`src/rtl/pe_pkg.sv`:
```
// pe_pkg: shared types for the PE memory-port arbiter
package pe_pkg;
  typedef enum logic [1:0] {OWN_NONE, OWN_CPU, OWN_DMA} owner_t;
  typedef enum logic {REQ_CPU, REQ_DMA} req_id_t;
endpackage

```
`src/rtl/pe_mem_arbiter_sat_counter.sv`:
```
// pe_mem_arbiter_sat_counter: up-counter that sticks at all-ones
module pe_mem_arbiter_sat_counter #(
  parameter int W = 16
) (
  input  logic         clk,
  input  logic         rst,
  input  logic         inc,
  output logic [W-1:0] count
);
  always_ff @(posedge clk or posedge rst)
    if (rst) count <= '0;
    else if (inc && count != '1) count <= count + 1'b1;
endmodule

```
`src/rtl/pe_mem_arbiter.sv`:
```
// pe_mem_arbiter: round-robin CPU/DDMA arbiter for the PE memory port with a
// bounded hold window and one-cycle tagged read return
module pe_mem_arbiter
  import pe_pkg::*;
#(
  parameter int MEMORY_BUS_WIDTH = 32,
  parameter int ADDR_WIDTH       = 32,
  parameter int MAX_HOLD         = 4
) (
  input  logic                        clock,
  input  logic                        reset,
  input  logic                        cpu_req,
  input  logic                        cpu_we,
  input  logic [ADDR_WIDTH-1:0]       cpu_addr,
  input  logic [MEMORY_BUS_WIDTH-1:0] cpu_wdata,
  output logic                        cpu_gnt,
  output logic [MEMORY_BUS_WIDTH-1:0] cpu_rdata,
  output logic                        cpu_rvalid,
  input  logic                        dma_req,
  input  logic                        dma_we,
  input  logic [ADDR_WIDTH-1:0]       dma_addr,
  input  logic [MEMORY_BUS_WIDTH-1:0] dma_wdata,
  output logic                        dma_gnt,
  output logic [MEMORY_BUS_WIDTH-1:0] dma_rdata,
  output logic                        dma_rvalid,
  output logic                        mem_en,
  output logic                        mem_we,
  output logic [ADDR_WIDTH-1:0]       mem_addr,
  output logic [MEMORY_BUS_WIDTH-1:0] mem_wdata,
  input  logic [MEMORY_BUS_WIDTH-1:0] mem_rdata,
  output logic [15:0]                 conflict_count
);
  localparam int HW = $clog2(MAX_HOLD + 1);
  owner_t owner, grant_owner;
  req_id_t last_served, pend_tag, grant_id;
  logic [HW-1:0] hold_cnt;
  logic hold_live, pend_valid;
  assign hold_live = hold_cnt < HW'(MAX_HOLD);
  // CPU wins a tie if it holds a live window, or the DMA has no live window and was served last
  assign cpu_gnt = cpu_req & (!dma_req | (owner == OWN_CPU & hold_live) |
                   (!(owner == OWN_DMA & hold_live) & last_served == REQ_DMA));
  assign dma_gnt = dma_req & !cpu_gnt;
  assign mem_en = cpu_gnt | dma_gnt;
  assign grant_owner = cpu_gnt ? OWN_CPU : OWN_DMA;
  assign grant_id = cpu_gnt ? REQ_CPU : REQ_DMA;
  assign mem_we = cpu_gnt ? cpu_we : dma_gnt & dma_we;
  assign mem_addr = cpu_gnt ? cpu_addr : dma_gnt ? dma_addr : '0;
  assign mem_wdata = cpu_gnt ? cpu_wdata : dma_gnt ? dma_wdata : '0;
  assign cpu_rdata = mem_rdata;
  assign dma_rdata = mem_rdata;
  assign cpu_rvalid = pend_valid & pend_tag == REQ_CPU;
  assign dma_rvalid = pend_valid & pend_tag == REQ_DMA;
  always_ff @(posedge clock or posedge reset)
    if (reset) begin
      owner <= OWN_NONE;
      last_served <= REQ_DMA;
      hold_cnt <= '0;
    end else if (mem_en) begin
      hold_cnt <= owner != grant_owner ? HW'(1) : hold_live ? hold_cnt + 1'b1 : hold_cnt;
      owner <= grant_owner;
      last_served <= grant_id;
    end else begin
      owner <= OWN_NONE;
      hold_cnt <= '0;
    end
  always_ff @(posedge clock or posedge reset)
    if (reset) begin
      pend_valid <= 1'b0;
      pend_tag <= REQ_CPU;
    end else begin
      pend_valid <= mem_en & !mem_we;
      pend_tag <= grant_id;
    end
  pe_mem_arbiter_sat_counter #(.W(16)) u_conflict (
    .clk(clock),
    .rst(reset),
    .inc(cpu_req & dma_req),
    .count(conflict_count)
  );
endmodule

```
`config.mk`:
```
export PLATFORM = asap7
export DESIGN_NAME = pe_mem_arbiter
export DESIGN_NICKNAME = d
export VERILOG_FILES = /design/src/rtl/pe_pkg.sv /design/src/rtl/pe_mem_arbiter_sat_counter.sv /design/src/rtl/pe_mem_arbiter.sv
export SDC_FILE = /design/constraint.sdc
export NUM_CORES = 1
export LEC_CHECK = 0
export BUFFER_PORTS_ARGS = -buffer_cell BUFx4_ASAP7_75t_R
export CAP_MARGIN = 40
export CORE_MARGIN = 1
export CORE_UTILIZATION = 42
export CORNER = WC
export CTS_CLUSTER_SIZE = 10
export DETAILED_ROUTE_END_ITERATION = 8
export PLACE_DENSITY_LB_ADDON = 0.05
export SLEW_MARGIN = 25
export SYNTH_ARGS = -nofsm -noshare
export SYNTH_HDL_FRONTEND = slang
export SYNTH_SLANG_ARGS = --single-unit
export TNS_END_PERCENT = 5
```
`constraint.sdc`:
```
# times in ps, capacitances in fF
create_clock -name clock -period 520 [get_ports clock]
set_input_delay 26 -clock clock [delete_from_list [all_inputs] [get_ports clock]]
set_output_delay 26 -clock clock [all_outputs]
set_load 3 [all_outputs]
```
`asap7_excerpts/config.mk`:
```
# Some lines of asap7/config.mk
# A value set with ?= is a default, which the design's own settings replace.
export DONT_USE_CELLS          = *x1p*_ASAP7* *xp*_ASAP7*
export DONT_USE_CELLS          += SDF* ICG*
export IO_PLACER_H             ?= M4
export IO_PLACER_V             ?= M5
export MIN_ROUTING_LAYER       ?= M2
export MIN_CLK_ROUTING_LAYER   ?= M4
export MAX_ROUTING_LAYER       ?= M7
```
`asap7_excerpts/tech.lef`:
```
# Some lines of asap7/lef/asap7_tech_1x_201209.lef
LAYER M1
  TYPE ROUTING ;
  DIRECTION VERTICAL ;
  PITCH 0.036 ;
  WIDTH 0.018 ;
END M1
LAYER M2
  TYPE ROUTING ;
  DIRECTION HORIZONTAL ;
  WIDTH 0.018 ;
  PITCH 0.045 0.036 ;
END M2
LAYER M3
  TYPE ROUTING ;
  DIRECTION VERTICAL ;
  PITCH 0.036 ;
  WIDTH 0.018 ;
END M3
LAYER M4
  TYPE ROUTING ;
  DIRECTION HORIZONTAL ;
  PITCH 0.048 ;
  WIDTH 0.024 ;
END M4
LAYER M5
  TYPE ROUTING ;
  DIRECTION VERTICAL ;
  PITCH 0.048 ;
  WIDTH 0.024 ;
END M5
LAYER M6
  TYPE ROUTING ;
  DIRECTION HORIZONTAL ;
  PITCH 0.064 ;
  WIDTH 0.032 ;
END M6
LAYER M7
  TYPE ROUTING ;
  DIRECTION VERTICAL ;
  PITCH 0.064 ;
  WIDTH 0.032 ;
  TYPE ROUTING ;
  DIRECTION VERTICAL ;
END M7
# Some lines of asap7/lef/asap7sc7p5t_28_R_1x_220121a.lef
SITE asap7sc7p5t
  CLASS CORE ;
  SIZE 0.054 BY 0.270 ;
END asap7sc7p5t
```
`asap7_excerpts/setRC.tcl`:
```
# Some lines of asap7/setRC.tcl
# Resistance in kohm and capacitance in fF, per um of wire. Final timing uses extracted values instead.
set_layer_rc -layer M2 -resistance 4.62311E-02 -capacitance 1.84542E-01
set_layer_rc -layer M3 -resistance 3.63251E-02 -capacitance 1.53955E-01
set_layer_rc -layer M4 -resistance 2.03083E-02 -capacitance 1.89434E-01
set_layer_rc -layer M5 -resistance 1.93005E-02 -capacitance 1.71593E-01
set_layer_rc -layer M6 -resistance 1.18619E-02 -capacitance 1.76146E-01
set_layer_rc -layer M7 -resistance 1.25311E-02 -capacitance 1.47030E-01
set_wire_rc -signal -resistance 3.23151E-02 -capacitance 1.73323E-01
set_wire_rc -clock -resistance 5.13971E-02 -capacitance 1.44549E-01
```
`asap7_excerpts/cells.lib`:
```
/* Parts of the Liberty data used for synthesis and timing (excerpt, values as in the source).
   Cells: for some kinds of gate, the type with the most total area after synthesis of the first
   run. It also covers part of the worst setup path after layout of the first run. Some of that
   path's arcs have their delay table, in full. Further tables are examples, with their first few
   index points only. Units and nominal conditions, the same in each file, are given once.
   Everything else is left out. */
/* asap7/lib/NLDM/asap7sc7p5t_AO_RVT_SS_nldm_211120.lib.gz */
library (asap7sc7p5t_AO_RVT_SS_nldm_211120) {
  delay_model : table_lookup;
  capacitive_load_unit (1,ff);
  leakage_power_unit : "1pW";
  time_unit : "1ps";
  voltage_unit : "1V";
  nom_temperature : 100;
  nom_voltage : 0.63;
  operating_conditions (PVT_0P63V_100C) {
    process : 1;
    temperature : 100;
    voltage : 0.63;
  }
  lu_table_template (delay_template_7x7_x1) {
    variable_1 : input_net_transition;
    variable_2 : total_output_net_capacitance;
  }
  cell (AO21x1_ASAP7_75t_R) {
    area : 0.08748;
    pin (Y) {
      direction : output;
      function : "(A1 * A2) + (B)";
      timing () {
        related_pin : "A1";
        timing_sense : positive_unate;
        timing_type : combinational;
        cell_rise (delay_template_7x7_x1) {
          index_1 ("5, 10, 20, 40, 80, 160, 320");
          index_2 ("0.72, 1.44, 2.88, 5.76, 11.52, 23.04, 46.08");
          values ( \
            "24.5304, 29.7503, 39.3674, 57.954, 94.8345, 168.413, 315.498", \
            "25.7857, 31.0087, 40.6244, 59.2217, 96.1066, 169.678, 316.783", \
            "28.2136, 33.4025, 43.0214, 61.6233, 98.5143, 172.119, 319.191", \
            "32.5675, 37.8214, 47.4855, 66.1337, 103.036, 176.653, 323.738", \
            "39.0299, 44.3527, 54.1674, 73.0159, 109.924, 183.499, 330.598", \
            "48.1095, 53.6806, 63.6344, 82.4647, 119.665, 193.247, 340.393", \
            "60.5537, 66.573, 76.9538, 95.9927, 133.193, 206.819, 354.409" \
          );
        }
      }
    }
    pin (A1) {
      direction : input;
      capacitance : 0.514506;
      rise_capacitance : 0.514506;
      fall_capacitance : 0.50706;
    }
    pin (A2) {
      direction : input;
      capacitance : 0.528252;
      rise_capacitance : 0.528014;
      fall_capacitance : 0.528252;
    }
    pin (B) {
      direction : input;
      capacitance : 0.529141;
      rise_capacitance : 0.525341;
      fall_capacitance : 0.529141;
    }
  }
}
/* asap7/lib/NLDM/asap7sc7p5t_INVBUF_RVT_SS_nldm_220122.lib.gz */
library (asap7sc7p5t_INVBUF_RVT_SS_nldm_211120) {
  lu_table_template (delay_template_7x7_x1) {
    variable_1 : input_net_transition;
    variable_2 : total_output_net_capacitance;
  }
  cell (BUFx2_ASAP7_75t_R) {
    area : 0.0729;
    leakage_power () {
      value : 1885.9;
    }
    pin (Y) {
      direction : output;
      function : "A";
    }
    pin (A) {
      direction : input;
      capacitance : 0.5065;
      rise_capacitance : 0.5065;
      fall_capacitance : 0.506375;
    }
  }
  cell (BUFx6f_ASAP7_75t_R) {
    area : 0.1458;
    pin (Y) {
      direction : output;
      function : "A";
      timing () {
        related_pin : "A";
        timing_sense : positive_unate;
        timing_type : combinational;
        cell_fall (delay_template_7x7_x1) {
          index_1 ("5, 10, 20, 40, 80, 160, 320");
          index_2 ("2.88, 5.76, 11.52, 23.04, 46.08, 92.16, 184.32");
          values ( \
            "23.4347, 26.8166, 32.4494, 42.4492, 61.4884, 99.0754, 174.014", \
            "25.3251, 28.6431, 34.2268, 44.2316, 63.2571, 100.827, 175.808", \
            "28.8082, 32.1925, 37.8381, 47.8333, 66.8814, 104.484, 179.415", \
            "35.6888, 39.0962, 44.7122, 54.6717, 73.7153, 111.175, 186.126", \
            "45.8207, 49.4843, 55.4354, 65.6246, 84.6795, 122.125, 197.015", \
            "59.1864, 63.2342, 69.599, 80.1976, 99.4632, 136.81, 211.456", \
            "76.2117, 80.7925, 87.8708, 99.0524, 118.571, 156.154, 230.7" \
          );
        }
      }
    }
    pin (A) {
      direction : input;
      capacitance : 1.11924;
      rise_capacitance : 1.11924;
      fall_capacitance : 1.11802;
    }
  }
}
/* asap7/lib/NLDM/asap7sc7p5t_OA_RVT_SS_nldm_211120.lib.gz */
library (asap7sc7p5t_OA_RVT_SS_nldm_211120) {
  cell (OAI21x1_ASAP7_75t_R) {
    area : 0.11664;
    leakage_power () {
      value : 1909.21;
    }
    pin (Y) {
      direction : output;
      function : "(!A1 * !A2) + (!B)";
    }
    pin (A1) {
      direction : input;
      capacitance : 1.02824;
      rise_capacitance : 1.02824;
      fall_capacitance : 1.01848;
    }
    pin (A2) {
      direction : input;
      capacitance : 0.874367;
      rise_capacitance : 0.874367;
      fall_capacitance : 0.872499;
    }
    pin (B) {
      direction : input;
      capacitance : 1.16756;
      rise_capacitance : 1.16664;
      fall_capacitance : 1.16756;
    }
  }
}
/* asap7/lib/NLDM/asap7sc7p5t_SEQ_RVT_SS_nldm_220123.lib */
library (asap7sc7p5t_SEQ_RVT_SS_nldm_220123) {
  lu_table_template (delay_template_7x7) {
    variable_1 : input_net_transition;
    variable_2 : total_output_net_capacitance;
  }
  power_lut_template (passive_power_template_7x1) {
    variable_1 : input_transition_time;
  }
  cell (DFFASRHQNx1_ASAP7_75t_R) {
    area : 0.37908;
    leakage_power () {
      value : 4004.39;
    }
    pin (QN) {
      direction : output;
      function : "IQN";
      timing () {
        related_pin : "CLK";
        timing_sense : non_unate;
        timing_type : rising_edge;
        cell_rise (delay_template_7x7) {
          index_1 ("5, 10, 20, 40, 80, 160, 320");
          index_2 ("0.72, 1.44, 2.88, 5.76, 11.52, 23.04, 46.08");
          values ( \
            "75.4111, 83.5419, 97.0244, 119.339, 158.132, 232.379, 380.235", \
            "77.2531, 85.3986, 98.8772, 121.191, 159.987, 234.236, 382.081", \
            "80.9714, 89.1247, 102.605, 124.919, 163.711, 237.961, 385.814", \
            "87.9139, 96.0466, 109.524, 131.846, 170.7, 245.036, 392.446", \
            "98.813, 106.946, 120.426, 142.748, 181.592, 255.913, 403.476", \
            "114.235, 122.371, 135.837, 158.144, 196.988, 271.286, 418.959", \
            "135.732, 143.872, 157.338, 179.663, 218.5, 292.651, 440.443" \
          );
        }
      }
    }
    pin (CLK) {
      direction : input;
      capacitance : 0.433982;
      rise_capacitance : 0.433982;
      fall_capacitance : 0.433396;
      internal_power () {
        when : "(!D * !RESETN * !SETN * !QN)";
        rise_power (passive_power_template_7x1) {
          index_1 ("5, 10, 20");
          values ( \
            "0.212268, 0.210696, 0.208206" \
          );
        }
      }
    }
    pin (D) {
      direction : input;
      capacitance : 0.527811;
      rise_capacitance : 0.527811;
      fall_capacitance : 0.521693;
    }
    pin (RESETN) {
      direction : input;
      capacitance : 0.704025;
      rise_capacitance : 0.704025;
      fall_capacitance : 0.701066;
    }
    pin (SETN) {
      direction : input;
      capacitance : 1.02641;
      rise_capacitance : 1.02641;
      fall_capacitance : 1.0259;
    }
    ff (IQN,IQNN) {
      clear : "!SETN";
      clocked_on : "CLK";
      next_state : "!D";
      preset : "!RESETN";
    }
  }
}
/* asap7/lib/NLDM/asap7sc7p5t_SIMPLE_RVT_SS_nldm_211120.lib.gz */
library (asap7sc7p5t_SIMPLE_RVT_SS_nldm_211120) {
  cell (NAND2x1_ASAP7_75t_R) {
    area : 0.08748;
    leakage_power () {
      value : 1019.9;
    }
    pin (Y) {
      direction : output;
      function : "(!A) + (!B)";
    }
    pin (A) {
      direction : input;
      capacitance : 0.924899;
      rise_capacitance : 0.924899;
      fall_capacitance : 0.89242;
    }
    pin (B) {
      direction : input;
      capacitance : 0.924444;
      rise_capacitance : 0.924352;
      fall_capacitance : 0.924444;
    }
  }
  cell (OR4x1_ASAP7_75t_R) {
    area : 0.10206;
    leakage_power () {
      value : 1032.95;
    }
    pin (Y) {
      direction : output;
      function : "(A) + (B) + (C) + (D)";
    }
    pin (A) {
      direction : input;
      capacitance : 0.553988;
      rise_capacitance : 0.553988;
      fall_capacitance : 0.55117;
    }
    pin (B) {
      direction : input;
      capacitance : 0.50988;
      rise_capacitance : 0.503481;
      fall_capacitance : 0.50988;
    }
    pin (C) {
      direction : input;
      capacitance : 0.505853;
      rise_capacitance : 0.497947;
      fall_capacitance : 0.505853;
    }
    pin (D) {
      direction : input;
      capacitance : 0.524946;
      rise_capacitance : 0.515291;
      fall_capacitance : 0.524946;
    }
  }
}
```
After elaboration in Yosys (flattened, before gate mapping)
Cells that the tools add are included.

Bits in registers: 24. Logic and storage cells: 44.

Add/subtract/negate cells: 2. Magnitude comparators: 1. Equal/unequal tests: 5. Mux-type cells: 11. Bitwise operators: 14. Reduce and logical (&&, ||, !) cells: 5.

Operator list (number): two-way mux 32 bit (4); adder 16 x 1 -> 16 bit (second input constant) (1); inequality test 16 bit (second input constant) (1); bitwise AND 1 bit (10); two-way mux 3 bit (3); zero test 1 bit (4); two-way mux 2 bit (2); adder 3 x 1 -> 3 bit (second input constant) (1); less-than comparator 3 bit (second input constant) (1); inequality test 3 x 1 -> 1 bit (second input constant) (1); bitwise OR 1 bit (3); equality test 2 x 1 -> 1 bit (second input constant) (1); equality test 2 bit (second input constant) (1); two-way mux 1 bit (2); inequality test 2 bit (1); logical AND 1 bit (1); inverter 1 bit (1).

Depth between registers and ports, before layout
Gate-level depths: netlist of the first run.

Word-level depth: 12. Mapped depth: 7.

Hierarchy
A second synthesis of the first run with hierarchy kept.

Cell total of the unflattened synthesis: 360. Area, all modules: 40.664 µm².

Modules (own cells, without submodules): pe_mem_arbiter (times used 1, cells each 269, area an instance 27.323 µm², sequential area each 3.033 µm²); pe_mem_arbiter_sat_counter (times used 1, cells each 91, area an instance 13.341 µm², sequential area each 6.065 µm²).

Worst setup path after synthesis of the first run
No wires, ideal clock.

Path type: register to register. From: register u_conflict.count[1]. To: register u_conflict.count[5]. Setup time: 39.3 ps. Arrival time: 375.0 ps. Data required time: 480.7 ps. Setup slack: 105.7 ps. Stages on the path, launching flop included: 6. Buffers on the path: 1. Period minus slack after synthesis: 414.3 ps. Cell sequence: DFFASRHQNx1 -> OR5x2 -> OR4x2 -> BUFx6f -> NAND2x1 -> XNOR2x1.

Word-level cells in the longest chain between the ends: 2. Elaborated cells between the ends (all ways): 3. Those cells by class: add/sub (1); eq/ne (1); reduce/logical (1).

Ends and longest elaborated chain: start, declared (RTL line pe_mem_arbiter_sat_counter.sv:8) `output logic [W-1:0] count`; start signal, assigned (RTL line pe_mem_arbiter_sat_counter.sv:12) `else if (inc && count != '1) count <= count + 1'b1;`; parallel branches: the longest is 2 deep, another holds adder 16 x 1 -> 16 bit.

Several ways; the timed one is not identified. A chain may end at the register's enable or synchronous reset.

Worst setup path after layout of the first run
From: register hold_cnt[2]. To: output mem_addr[29].

Word-level cells in the longest chain between the ends: 10. Elaborated cells between the ends (all ways): 12. Those cells by class: order compare (1); mux (2); bitwise (7); reduce/logical (2).

Ends and longest elaborated chain: start, declared (RTL line pe_mem_arbiter.sv:36) `logic [HW-1:0] hold_cnt;`; start signal, assigned (RTL line pe_mem_arbiter.sv:59) `hold_cnt <= owner != grant_owner ? HW'(1) : hold_live ? hold_cnt + 1'b1 : hold_cnt;`; less-than comparator 3 bit * (RTL line pe_mem_arbiter.sv:38) `assign hold_live = hold_cnt < HW'(MAX_HOLD);`; bitwise AND 1 bit (RTL line pe_mem_arbiter.sv:41) `(!(owner == OWN_DMA & hold_live) & last_served == REQ_DMA));`; zero test 1 bit (RTL line pe_mem_arbiter.sv:41); bitwise AND 1 bit (RTL line pe_mem_arbiter.sv:41); bitwise OR 1 bit * (RTL line pe_mem_arbiter.sv:40) `assign cpu_gnt = cpu_req & (!dma_req | (owner == OWN_CPU & hold_live) |`; bitwise AND 1 bit * (RTL line pe_mem_arbiter.sv:40); zero test 1 bit (RTL line pe_mem_arbiter.sv:42) `assign dma_gnt = dma_req & !cpu_gnt;`; bitwise AND 1 bit (RTL line pe_mem_arbiter.sv:42); two-way mux 32 bit (RTL line pe_mem_arbiter.sv:47) `assign mem_addr = cpu_gnt ? cpu_addr : dma_gnt ? dma_addr : '0;`; two-way mux 32 bit * (RTL line pe_mem_arbiter.sv:47); end, declared (RTL line pe_mem_arbiter.sv:28) `output logic [ADDR_WIDTH-1:0] mem_addr,`.

Every way passes the cells marked *; elsewhere a longest branch is shown, timed or not.

The excerpt's cells in the synthesized netlist of the first run
Instances and area: DFFASRHQNx1 (number 24, total area 9.098 µm²); OAI21x1 (number 67, total area 7.815 µm²); OR4x1 (number 69, total area 7.042 µm²); BUFx2 (number 95, total area 6.926 µm²); NAND2x1 (number 69, total area 6.036 µm²); BUFx6f (number 4, total area 0.583 µm²); AO21x1 (number 1, total area 0.087 µm²); other types (19) (number 159, total area 11.445 µm²); all cells (number 488, total area 49.033 µm²).

Slew, load and delay along the final worst setup path of the first run
Extracted parasitics: loads include the wires, and delays are computed at the effective capacitance, not at the whole load.

Path type: register to output. Launch clock arrival: 76.7 ps.

Arc by arc: DFFASRHQNx1 (timing arc CLK -> QN, edges rise -> rise, input wire delay 0.0 ps, input slew 39.6 ps, output load 2.42 fF, cell delay 105.0 ps, output arrival 181.6 ps); AO21x1 (timing arc A1 -> Y, edges rise -> rise, input wire delay 0.2 ps, input slew 56.1 ps, output load 1.27 fF, cell delay 39.2 ps, output arrival 221.0 ps); AND3x2 (timing arc C -> Y, edges rise -> rise, input wire delay 0.1 ps, input slew 25.7 ps, output load 3.16 fF, cell delay 53.4 ps, output arrival 274.5 ps); NOR3x1 (timing arc B -> Y, edges rise -> fall, input wire delay 0.3 ps, input slew 35.2 ps, output load 1.71 fF, cell delay 30.2 ps, output arrival 305.0 ps); BUFx6f (timing arc A -> Y, edges fall -> fall, input wire delay 0.1 ps, input slew 53.2 ps, output load 5.51 fF, cell delay 42.0 ps, output arrival 347.1 ps); BUFx6f (timing arc A -> Y, edges fall -> fall, input wire delay 0.6 ps, input slew 18.2 ps, output load 22.10 fF, cell delay 44.0 ps, output arrival 391.7 ps); OAI21x1 (timing arc A1 -> Y, edges fall -> rise, input wire delay 4.8 ps, input slew 50.8 ps, output load 0.69 fF, cell delay 26.5 ps, output arrival 423.1 ps); BUFx4 (timing arc A -> Y, edges rise -> rise, input wire delay 0.1 ps, input slew 31.1 ps, output load 3.22 fF, cell delay 43.7 ps, output arrival 466.9 ps).

Arrival time: 467.2 ps. Data required time: 494.0 ps. Setup slack: 26.8 ps.

==> metrics.txt, run 1 <==
# TYPE chip_impl_metric gauge
chip_impl_info{name="result_of_the_run",value="finished clean"} 1
chip_impl_metric{name="fp.dieH",unit="um"} 12.80
chip_impl_metric{name="finish.utilization",unit="%"} 61.06
chip_impl_metric{name="power_leakage",unit="nW"} 819.4
chip_impl_metric{name="post_synth_fa_ha_maj_area_fraction",unit="%"} 0
chip_impl_metric{name="cp_data_arrival_time",unit="ps"} 467
chip_impl_metric{name="drt_first_iter_violations",unit=""} 78
chip_impl_metric{name="synthesis.area",unit="sq um"} 49.03
chip_impl_info{name="critical_path.most_common_cell",value="BUFx6f_ASAP7_75t_R"} 1
chip_impl_metric{name="port-buffer-count",unit=""} 219
chip_impl_metric{name="final_max_slew_violation_count",unit=""} 0
chip_impl_metric{name="place_area",unit="sq um"} 68.07
chip_impl_metric{name="seq_power_share",unit="%"} 24.6
chip_impl_metric{name="clkTransAtPathRegs",unit="ps"} 40
chip_impl_metric{name="m2_length",unit="um"} 462
chip_impl_metric{name="detailed_place_hpwl",unit="mm"} 1.132
chip_impl_metric{name="clock_latency_on_the_worst_skew_pair",unit="ps"} 78
chip_impl_metric{name="wl_m3",unit="um"} 605
chip_impl_metric{name="timing.final.setup_violations",unit=""} 0
chip_impl_metric{name="detailroute.wirelength.m4",unit="um"} 195
chip_impl_info{name="setup.worst_path.start",value="hold_cnt[2]$_DFFE_PP0P_"} 1
chip_impl_metric{name="std_cell_rows",unit=""} 39
chip_impl_metric{name="fp.dieArea",unit="sq um"} 163.9
chip_impl_info{name="critPathTopFamily",value="buffers and inverters"} 1
chip_impl_metric{name="postSynthAreaPerCell",unit="sq um"} 0.1005
chip_impl_metric{name="synthesis_stage_register_bit_count",unit=""} 24
chip_impl_metric{name="synth.yosys.warnings",unit=""} 1
chip_impl_metric{name="ctsLongestPathBuffers",unit=""} 2
chip_impl_metric{name="final.fill_count",unit=""} 678
chip_impl_metric{name="net_count_final",unit=""} 815
chip_impl_info{name="worstSetupEndpointType",value="primary output"} 1
chip_impl_metric{name="power",unit="mW"} 0.2739
chip_impl_metric{name="grt_use_total",unit="%"} 10.21
chip_impl_metric{name="largest_net_degree_at_the_start_of_global_routing",unit=""} 44
chip_impl_metric{name="yosys.area_share.xor_xnor",unit="%"} 4.222
chip_impl_metric{name="global_route.overflow_total",unit=""} 0
chip_impl_metric{name="ff2ff_path_depth",unit=""} 4
chip_impl_metric{name="portion_of_synthesized_cell_area_occupied_by_the_leading_cell_type",unit="%"} 18.55
chip_impl_metric{name="post_drt_wl_per_cell",unit="um"} 1.933
chip_impl_metric{name="post_synth_and_or_nand_nor_area_fraction",unit="%"} 34.46
chip_impl_metric{name="worst_clock_skew",unit="ps"} 4.643
chip_impl_metric{name="gp_congestion",unit=""} 0.5447
chip_impl_info{name="hold_crit_class",value="primary input to asynchronous set/reset pin"} 1
chip_impl_metric{name="post-place-ws",unit="ps"} 41.34
chip_impl_info{name="reg2reg_to",value="u_conflict.count[11]$_DFFE_PP0P_"} 1
chip_impl_metric{name="insertedDiodeCount",unit=""} 0
chip_impl_metric{name="initial_core_util",unit="%"} 43.33
chip_impl_metric{name="post_route_cells_drive_above_1_share",unit="%"} 40.90
chip_impl_metric{name="ctsHtreeMaxLevel",unit=""} 1
chip_impl_metric{name="rrSetupSlack",unit="ps"} 85
chip_impl_info{name="final_cell_mix",value="BUFx4_ASAP7_75t_R, INVx1_ASAP7_75t_R, OR4x1_ASAP7_75t_R, NAND2x1_ASAP7_75t_R, OAI21x1_ASAP7_75t_R"} 1
chip_impl_info{name="slowest_stage",value="DFFASRHQNx1_ASAP7_75t_R"} 1
chip_impl_info{name="worst_setup_path_endpoint",value="mem_addr[29]"} 1
chip_impl_metric{name="path_max_fanout",unit=""} 19
chip_impl_info{name="crit-reg2reg-launch",value="u_conflict.count[1]$_DFFE_PP0P_"} 1
chip_impl_metric{name="synth_compound_gate_area_share",unit="%"} 18.14
chip_impl_metric{name="vias_per_cell",unit=""} 6.361
chip_impl_metric{name="route.vias.total",unit=""} 4618
chip_impl_metric{name="comb_power_share",unit="%"} 67.4
chip_impl_metric{name="wire_length_of_the_first_global_routing_pass",unit="mm"} 2.215
chip_impl_info{name="worstSetupPathType",value="flip-flop to primary output"} 1
chip_impl_metric{name="drcViolationCount",unit=""} 0
chip_impl_metric{name="min_period_over_period",unit="%"} 94.84
chip_impl_metric{name="die_x",unit="um"} 12.80
chip_impl_info{name="combinational_family_with_the_most_area_after_synthesis",value="simple AND/OR/NAND/NOR gates"} 1
chip_impl_info{name="synthTopCellsByArea",value="DFFASRHQNx1_ASAP7_75t_R, OAI21x1_ASAP7_75t_R, OR4x1_ASAP7_75t_R, BUFx2_ASAP7_75t_R, NAND2x1_ASAP7_75t_R"} 1
chip_impl_metric{name="power.internal",unit="mW"} 0.1585
chip_impl_metric{name="grt_pass1_vias",unit=""} 4442
chip_impl_metric{name="numCtsBuffers",unit=""} 3
chip_impl_metric{name="final_area",unit="sq um"} 69.09
chip_impl_info{name="synth_top_area_cell",value="DFFASRHQNx1_ASAP7_75t_R"} 1
chip_impl_info{name="rsz0062_at_grt",value="false"} 1
chip_impl_metric{name="maxClockFrequency",unit="MHz"} 2028
chip_impl_metric{name="timing.final.crit_period",unit="ps"} 493.2
chip_impl_metric{name="io_pins",unit=""} 316
chip_impl_metric{name="timing.critical_path.required",unit="ps"} 494
chip_impl_metric{name="critical_path_depth",unit=""} 7
chip_impl_metric{name="detail_route.first_pass.iterations",unit=""} 3
chip_impl_metric{name="tightest_slew",unit="ps"} 155.0
chip_impl_metric{name="critical_path.n_buffers_inverters",unit=""} 3
chip_impl_info{name="cp_cell_sequence",value="AO21x1 > AND3x2 > NOR3x1 > BUFx6f > BUFx6f > OAI21x1 > BUFx4"} 1
chip_impl_metric{name="clock_power_share",unit="%"} 8.0
chip_impl_metric{name="switching_power",unit="mW"} 0.1146
chip_impl_metric{name="postRouteWirelength",unit="mm"} 1.403
chip_impl_info{name="layout_commonest_cell",value="BUFx4_ASAP7_75t_R"} 1
chip_impl_info{name="cts_tree",value="done"} 1
chip_impl_info{name="critical_path_launch_point_type",value="flip-flop"} 1
chip_impl_metric{name="synth_seq_area_share",unit="%"} 18.55
chip_impl_metric{name="timing_hold_violations_final",unit=""} 0
chip_impl_metric{name="core-area",unit="sq um"} 113.2
chip_impl_metric{name="cts_sinks",unit=""} 24
chip_impl_metric{name="timing.final.ws_setup",unit="ps"} 26.83
chip_impl_info{name="cts_root_buffer",value="BUFx4_ASAP7_75t_R"} 1
chip_impl_metric{name="switching_share",unit="%"} 41.82
chip_impl_metric{name="tns_setup",unit="ps"} 0
chip_impl_metric{name="maxCapViolations",unit=""} 0
chip_impl_metric{name="max_slew_margin",unit="%"} 51.55
chip_impl_metric{name="area_growth",unit="%"} 40.91
chip_impl_metric{name="postSynthCellCount",unit=""} 488
chip_impl_metric{name="pwr_density_cell",unit="nW/um^2"} 3965
chip_impl_metric{name="route.antenna.remaining_nets",unit=""} 0
chip_impl_metric{name="critPathMaxStageDelay",unit="ps"} 105
chip_impl_metric{name="ys_types",unit=""} 26
chip_impl_metric{name="peakVddDrop",unit="mV"} 2.241
[synthesized netlist by cell type]
library cell,count
BUFx6f_ASAP7_75t_R,4
NAND2x1_ASAP7_75t_R,69
OR2x2_ASAP7_75t_R,2
XNOR2x2_ASAP7_75t_R,2
OA21x2_ASAP7_75t_R,4
OR4x1_ASAP7_75t_R,69
AND2x2_ASAP7_75t_R,5
XNOR2x1_ASAP7_75t_R,10
OR3x1_ASAP7_75t_R,7
BUFx4f_ASAP7_75t_R,2
OR4x2_ASAP7_75t_R,2
NOR3x1_ASAP7_75t_R,1
OR5x2_ASAP7_75t_R,1
AND3x1_ASAP7_75t_R,5
DFFASRHQNx1_ASAP7_75t_R,24
INVx1_ASAP7_75t_R,92
BUFx3_ASAP7_75t_R,3
AO21x1_ASAP7_75t_R,1
AND3x2_ASAP7_75t_R,1
OA211x2_ASAP7_75t_R,4
OAI21x1_ASAP7_75t_R,67
AND4x1_ASAP7_75t_R,9
TIEHIx1_ASAP7_75t_R,1
BUFx2_ASAP7_75t_R,95
AOI21x1_ASAP7_75t_R,1
NOR2x1_ASAP7_75t_R,7
[power by group through the flow]
stage	logic (mW)	registers [mW]	clock network [mW]
floorplan	0.125	0.0668	0
global placement	0.182	0.0684	0
detailed placement	0.183	0.0689	0
CTS	0.186	0.0674	0.0225
global route	0.193	0.0686	0.0238
finish	0.185	0.0673	0.0220
[cell type report]
| cell class | instances | area, sq um | share of cell area [%] |
|---|---|---|---|
| clock buffers | 3 | 0.3062 | 0.4431 |
| clock inverters | 1 | 0.07290 | 0.1055 |
| inverters | 92 | 4.053 | 5.866 |
| multi-input cells | 267 | 27.88 | 40.35 |
| flip-flops and latches | 24 | 9.098 | 13.17 |
| well taps | 78 | 2.274 | 3.292 |
| tie cells | 24 | 1.050 | 1.519 |
| repair buffers | 237 | 24.36 | 35.26 |
[worst min-delay path, stage by stage]
cell and delay [ps]:
BUFx2_ASAP7_75t_R 23, BUFx4_ASAP7_75t_R 37, INVx1_ASAP7_75t_R 53
[timing repair]
action | in CTS | in global routing
gates resized for setup | 4 | 10
hold buffers | 1 | 0
setup buffers | 4 | 0
setup endpoints to repair | 66 | 65
endpoints found under the hold margin | 8 | 0
[cells by family after synthesis]
family	after synthesis
AO/OA/AOI/OAI	77
flip-flops	24
other	1
AND/OR/NAND/NOR	178
buffers and inverters	196
XOR/XNOR	12
[worst min path at each step]
stage | from | endpoint | slack [ps] | cells past startpoint
floorplan | reset | hold_cnt[0]$_DFFE_PP0P_ | 74 | 1
global placement | mem_rdata[13] | cpu_rdata[13] | 52 | 0
detailed placement | mem_rdata[13] | cpu_rdata[13] | 52 | 0
CTS | reset | owner[0]$_DFF_PP0_ | 8 | 3
global route | reset | u_conflict.count[14]$_DFFE_PP0P_ | 10 | 3
finish | reset | u_conflict.count[12]$_DFFE_PP0P_ | 8 | 3
[per-layer routing]
layer	GRT usage, %	up-vias	part of all wire (%)
M6	0.3069	0	0.21
M5	5.794	17	9.7
M7	0	-	0
M1	-	1805	-
M4	4.615	174	14
M2	22.09	2238	33
M3	17.96	384	43
[flip-flops by register name (all words and copies together), names as in the netlist]
signal            cells
hold_cnt              3
last_served           1
owner                 2
pend_tag              1
pend_valid            1
u_conflict.count     16
[stage by stage]
stage | hold WS (ps) | std cells
floorplan | 74.09 | 511
global placement | 52.09 | 717
detailed placement | 52.09 | 717
CTS | 8.188 | 726
global route | 9.935 | 726
finish | 8.198 | 726
Power figures use the tool's default switching activity.
==> run 2: changes to the inputs <==
--- a/config.mk
+++ b/config.mk
@@ -5,13 +5,13 @@
 export SDC_FILE = /design/constraint.sdc
 export NUM_CORES = 1
 export LEC_CHECK = 0
-export BUFFER_PORTS_ARGS = -buffer_cell BUFx4_ASAP7_75t_R
 export CAP_MARGIN = 40
 export CORE_MARGIN = 1
-export CORE_UTILIZATION = 42
+export CORE_UTILIZATION = 45
 export CORNER = WC
 export CTS_CLUSTER_SIZE = 10
 export DETAILED_ROUTE_END_ITERATION = 8
+export DONT_BUFFER_PORTS = 1
 export PLACE_DENSITY_LB_ADDON = 0.05
 export SLEW_MARGIN = 25
 export SYNTH_ARGS = -nofsm -noshare
==> metrics.txt, run 2 (same netlist as run 1, synthesis figures left out) <==
# TYPE chip_impl_metric gauge
chip_impl_info{name="cts_root_buffer",value="BUFx2_ASAP7_75t_R"} 1
chip_impl_metric{name="worst_clock_skew",unit="ps"} 6.895
chip_impl_metric{name="gp_congestion",unit=""} 0.5358
chip_impl_metric{name="pwr_density_cell",unit="nW/um^2"} 4483
chip_impl_info{name="worstSetupPathType",value="flip-flop to primary output"} 1
chip_impl_metric{name="postRouteWirelength",unit="mm"} 1.141
chip_impl_info{name="slowest_stage",value="DFFASRHQNx1_ASAP7_75t_R"} 1
chip_impl_metric{name="route.antenna.remaining_nets",unit=""} 0
chip_impl_metric{name="rrSetupSlack",unit="ps"} 85
chip_impl_info{name="result_of_the_run",value="finished clean"} 1
chip_impl_info{name="layout_commonest_cell",value="INVx1_ASAP7_75t_R"} 1
chip_impl_metric{name="insertedDiodeCount",unit=""} 0
chip_impl_metric{name="drt_first_iter_violations",unit=""} 93
chip_impl_metric{name="initial_core_util",unit="%"} 46.09
chip_impl_info{name="regMostFlops",value="u_conflict.count"} 1
chip_impl_metric{name="tightest_slew",unit="ps"} 179.3
chip_impl_info{name="worstSetupEndpointType",value="primary output"} 1
chip_impl_metric{name="ctsHtreeMaxLevel",unit=""} 1
chip_impl_metric{name="number_of_flip_flops_in_the_largest_register",unit=""} 16
chip_impl_metric{name="timing_hold_violations_final",unit=""} 0
chip_impl_metric{name="io_pins",unit=""} 316
chip_impl_metric{name="place_area",unit="sq um"} 45.27
chip_impl_metric{name="drcViolationCount",unit=""} 0
chip_impl_metric{name="ff2ff_path_depth",unit=""} 4
chip_impl_metric{name="detailed_place_hpwl",unit="um"} 904.1
chip_impl_metric{name="clock_latency_on_the_worst_skew_pair",unit="ps"} 72
chip_impl_metric{name="clkTransAtPathRegs",unit="ps"} 62
chip_impl_metric{name="maxClockFrequency",unit="MHz"} 1969
chip_impl_metric{name="detail_route.first_pass.iterations",unit=""} 3
chip_impl_metric{name="path_max_fanout",unit=""} 66
chip_impl_metric{name="max_slew_margin",unit="%"} 43.97
chip_impl_info{name="setup.worst_path.start",value="hold_cnt[2]$_DFFE_PP0P_"} 1
chip_impl_metric{name="min_period_over_period",unit="%"} 97.65
chip_impl_info{name="hold_crit_class",value="primary input to asynchronous set/reset pin"} 1
chip_impl_metric{name="cts_sinks",unit=""} 24
chip_impl_info{name="critical_path_launch_point_type",value="flip-flop"} 1
chip_impl_metric{name="grt_use_total",unit="%"} 8.371
chip_impl_metric{name="detailroute.wirelength.m4",unit="um"} 176
chip_impl_info{name="critPathTopFamily",value="flip-flops"} 1
chip_impl_metric{name="std_cell_rows",unit=""} 38
chip_impl_metric{name="wl_m3",unit="um"} 445
chip_impl_metric{name="m2_length",unit="um"} 384
chip_impl_metric{name="power_leakage",unit="nW"} 414.7
chip_impl_info{name="reg2reg_to",value="u_conflict.count[4]$_DFFE_PP0P_"} 1
chip_impl_metric{name="maxCapViolations",unit=""} 0
chip_impl_metric{name="final_area",unit="sq um"} 46.19
chip_impl_metric{name="critical_path_depth",unit=""} 5
chip_impl_metric{name="critPathMaxStageDelay",unit="ps"} 113
chip_impl_metric{name="route.vias.total",unit=""} 3702
chip_impl_metric{name="numCtsBuffers",unit=""} 3
chip_impl_info{name="worst_setup_path_endpoint",value="mem_addr[12]"} 1
chip_impl_metric{name="critical_path.n_buffers_inverters",unit=""} 2
chip_impl_info{name="crit-reg2reg-launch",value="u_conflict.count[1]$_DFFE_PP0P_"} 1
chip_impl_info{name="cts_tree",value="done"} 1
chip_impl_metric{name="final_max_slew_violation_count",unit=""} 0
chip_impl_metric{name="final.fill_count",unit=""} 614
chip_impl_metric{name="cp_data_arrival_time",unit="ps"} 482
chip_impl_metric{name="die_x",unit="um"} 12.44
chip_impl_info{name="cp_cell_sequence",value="INVx1 > OA211x2 > BUFx5 > OR4x1 > OAI21x1"} 1
chip_impl_metric{name="area_growth",unit="%"} -5.799
chip_impl_metric{name="vias_per_cell",unit=""} 7.360
chip_impl_metric{name="peakVddDrop",unit="mV"} 1.491
chip_impl_metric{name="fp.dieH",unit="um"} 12.44
chip_impl_metric{name="timing.final.crit_period",unit="ps"} 507.8
chip_impl_metric{name="port-buffer-count",unit=""} 0
chip_impl_metric{name="global_route.overflow_total",unit=""} 0
chip_impl_metric{name="timing.critical_path.required",unit="ps"} 494
chip_impl_metric{name="grt_pass1_vias",unit=""} 3634
chip_impl_info{name="reg_top3",value="u_conflict.count: 16 flops, hold_cnt: 3 flops, owner: 2 flops"} 1
chip_impl_info{name="rsz0062_at_grt",value="true"} 1
chip_impl_info{name="final_cell_mix",value="INVx1_ASAP7_75t_R, OR4x1_ASAP7_75t_R, NAND2x1_ASAP7_75t_R"} 1
chip_impl_metric{name="net_count_final",unit=""} 594
chip_impl_metric{name="wire_length_of_the_first_global_routing_pass",unit="mm"} 1.711
chip_impl_metric{name="largest_net_degree_at_the_start_of_global_routing",unit=""} 67
chip_impl_metric{name="power",unit="mW"} 0.2071
chip_impl_metric{name="hold-worst-slack",unit="ps"} 5.268
chip_impl_metric{name="ctsLongestPathBuffers",unit=""} 2
chip_impl_metric{name="post_drt_wl_per_cell",unit="um"} 2.268
chip_impl_metric{name="core-area",unit="sq um"} 106.4
chip_impl_metric{name="post_route_cells_drive_above_1_share",unit="%"} 9.836
chip_impl_metric{name="fp.dieArea",unit="sq um"} 154.7
chip_impl_metric{name="timing.final.setup_violations",unit=""} 0
## run 2: final cells by class
type	count	area, sq um	share of cell area (%)
clock buffers	4	0.3937	0.8523
inverters	92	4.053	8.775
multi-input cells	267	27.86	60.32
flip-flops and latches	24	9.098	19.70
well taps	76	2.216	4.798
tie cells	24	1.050	2.273
repair buffers	16	1.516	3.283
## run 2: repair_timing
action | CTS | global route
hold endpoints to repair | 27 | 0
setup buffers | 0 | 1
gates resized for setup | 0 | 4
hold buffers | 5 | 0
endpoints found under the setup margin | 0 | 38
## run 2: worst min-delay path, delay by kind of cell
family | cells | cell delay, ps
buffers and inverters | 3 | 112
## run 2: worst min path at each step
stage                                       end  cells past startpoint  slack [ps]
6_report       u_conflict.count[10]$_DFFE_PP0P_                      3           5
5_1_grt                    pend_valid$_DFF_PP0_                      3           2
4_1_cts                    pend_valid$_DFF_PP0_                      3           4
3_5_place_dp                      cpu_rdata[17]                      0          52
3_3_place_gp                      cpu_rdata[17]                      0          52
2_1_floorplan           hold_cnt[0]$_DFFE_PP0P_                      1          74
## run 2: through the flow
stage	util, %	setup TNS, ps	setup slack (ps)	instances
after global placement	42.56	0	95.28	493
after floorplan	-	0	105.7	511
final	43.42	0	12.22	503
after global routing	43.42	-12.31	-3.510	503
after CTS	43.27	0	5.622	502
after detailed placement	42.56	0	90.32	493
## run 2: per-layer routing
metal  share of wire [%]  GRT usage, %
M2                    34         18.30
M3                    39         13.93
M4                    15         3.947
M5                    11         5.063
M6                  0.96        0.9488
M7                     0             0
## run 2: power breakdown
part           internal [mW]  switching, mW
combinational         0.0405         0.0770
sequential            0.0548         0.0120
clock                0.00973         0.0126
total                  0.105          0.102
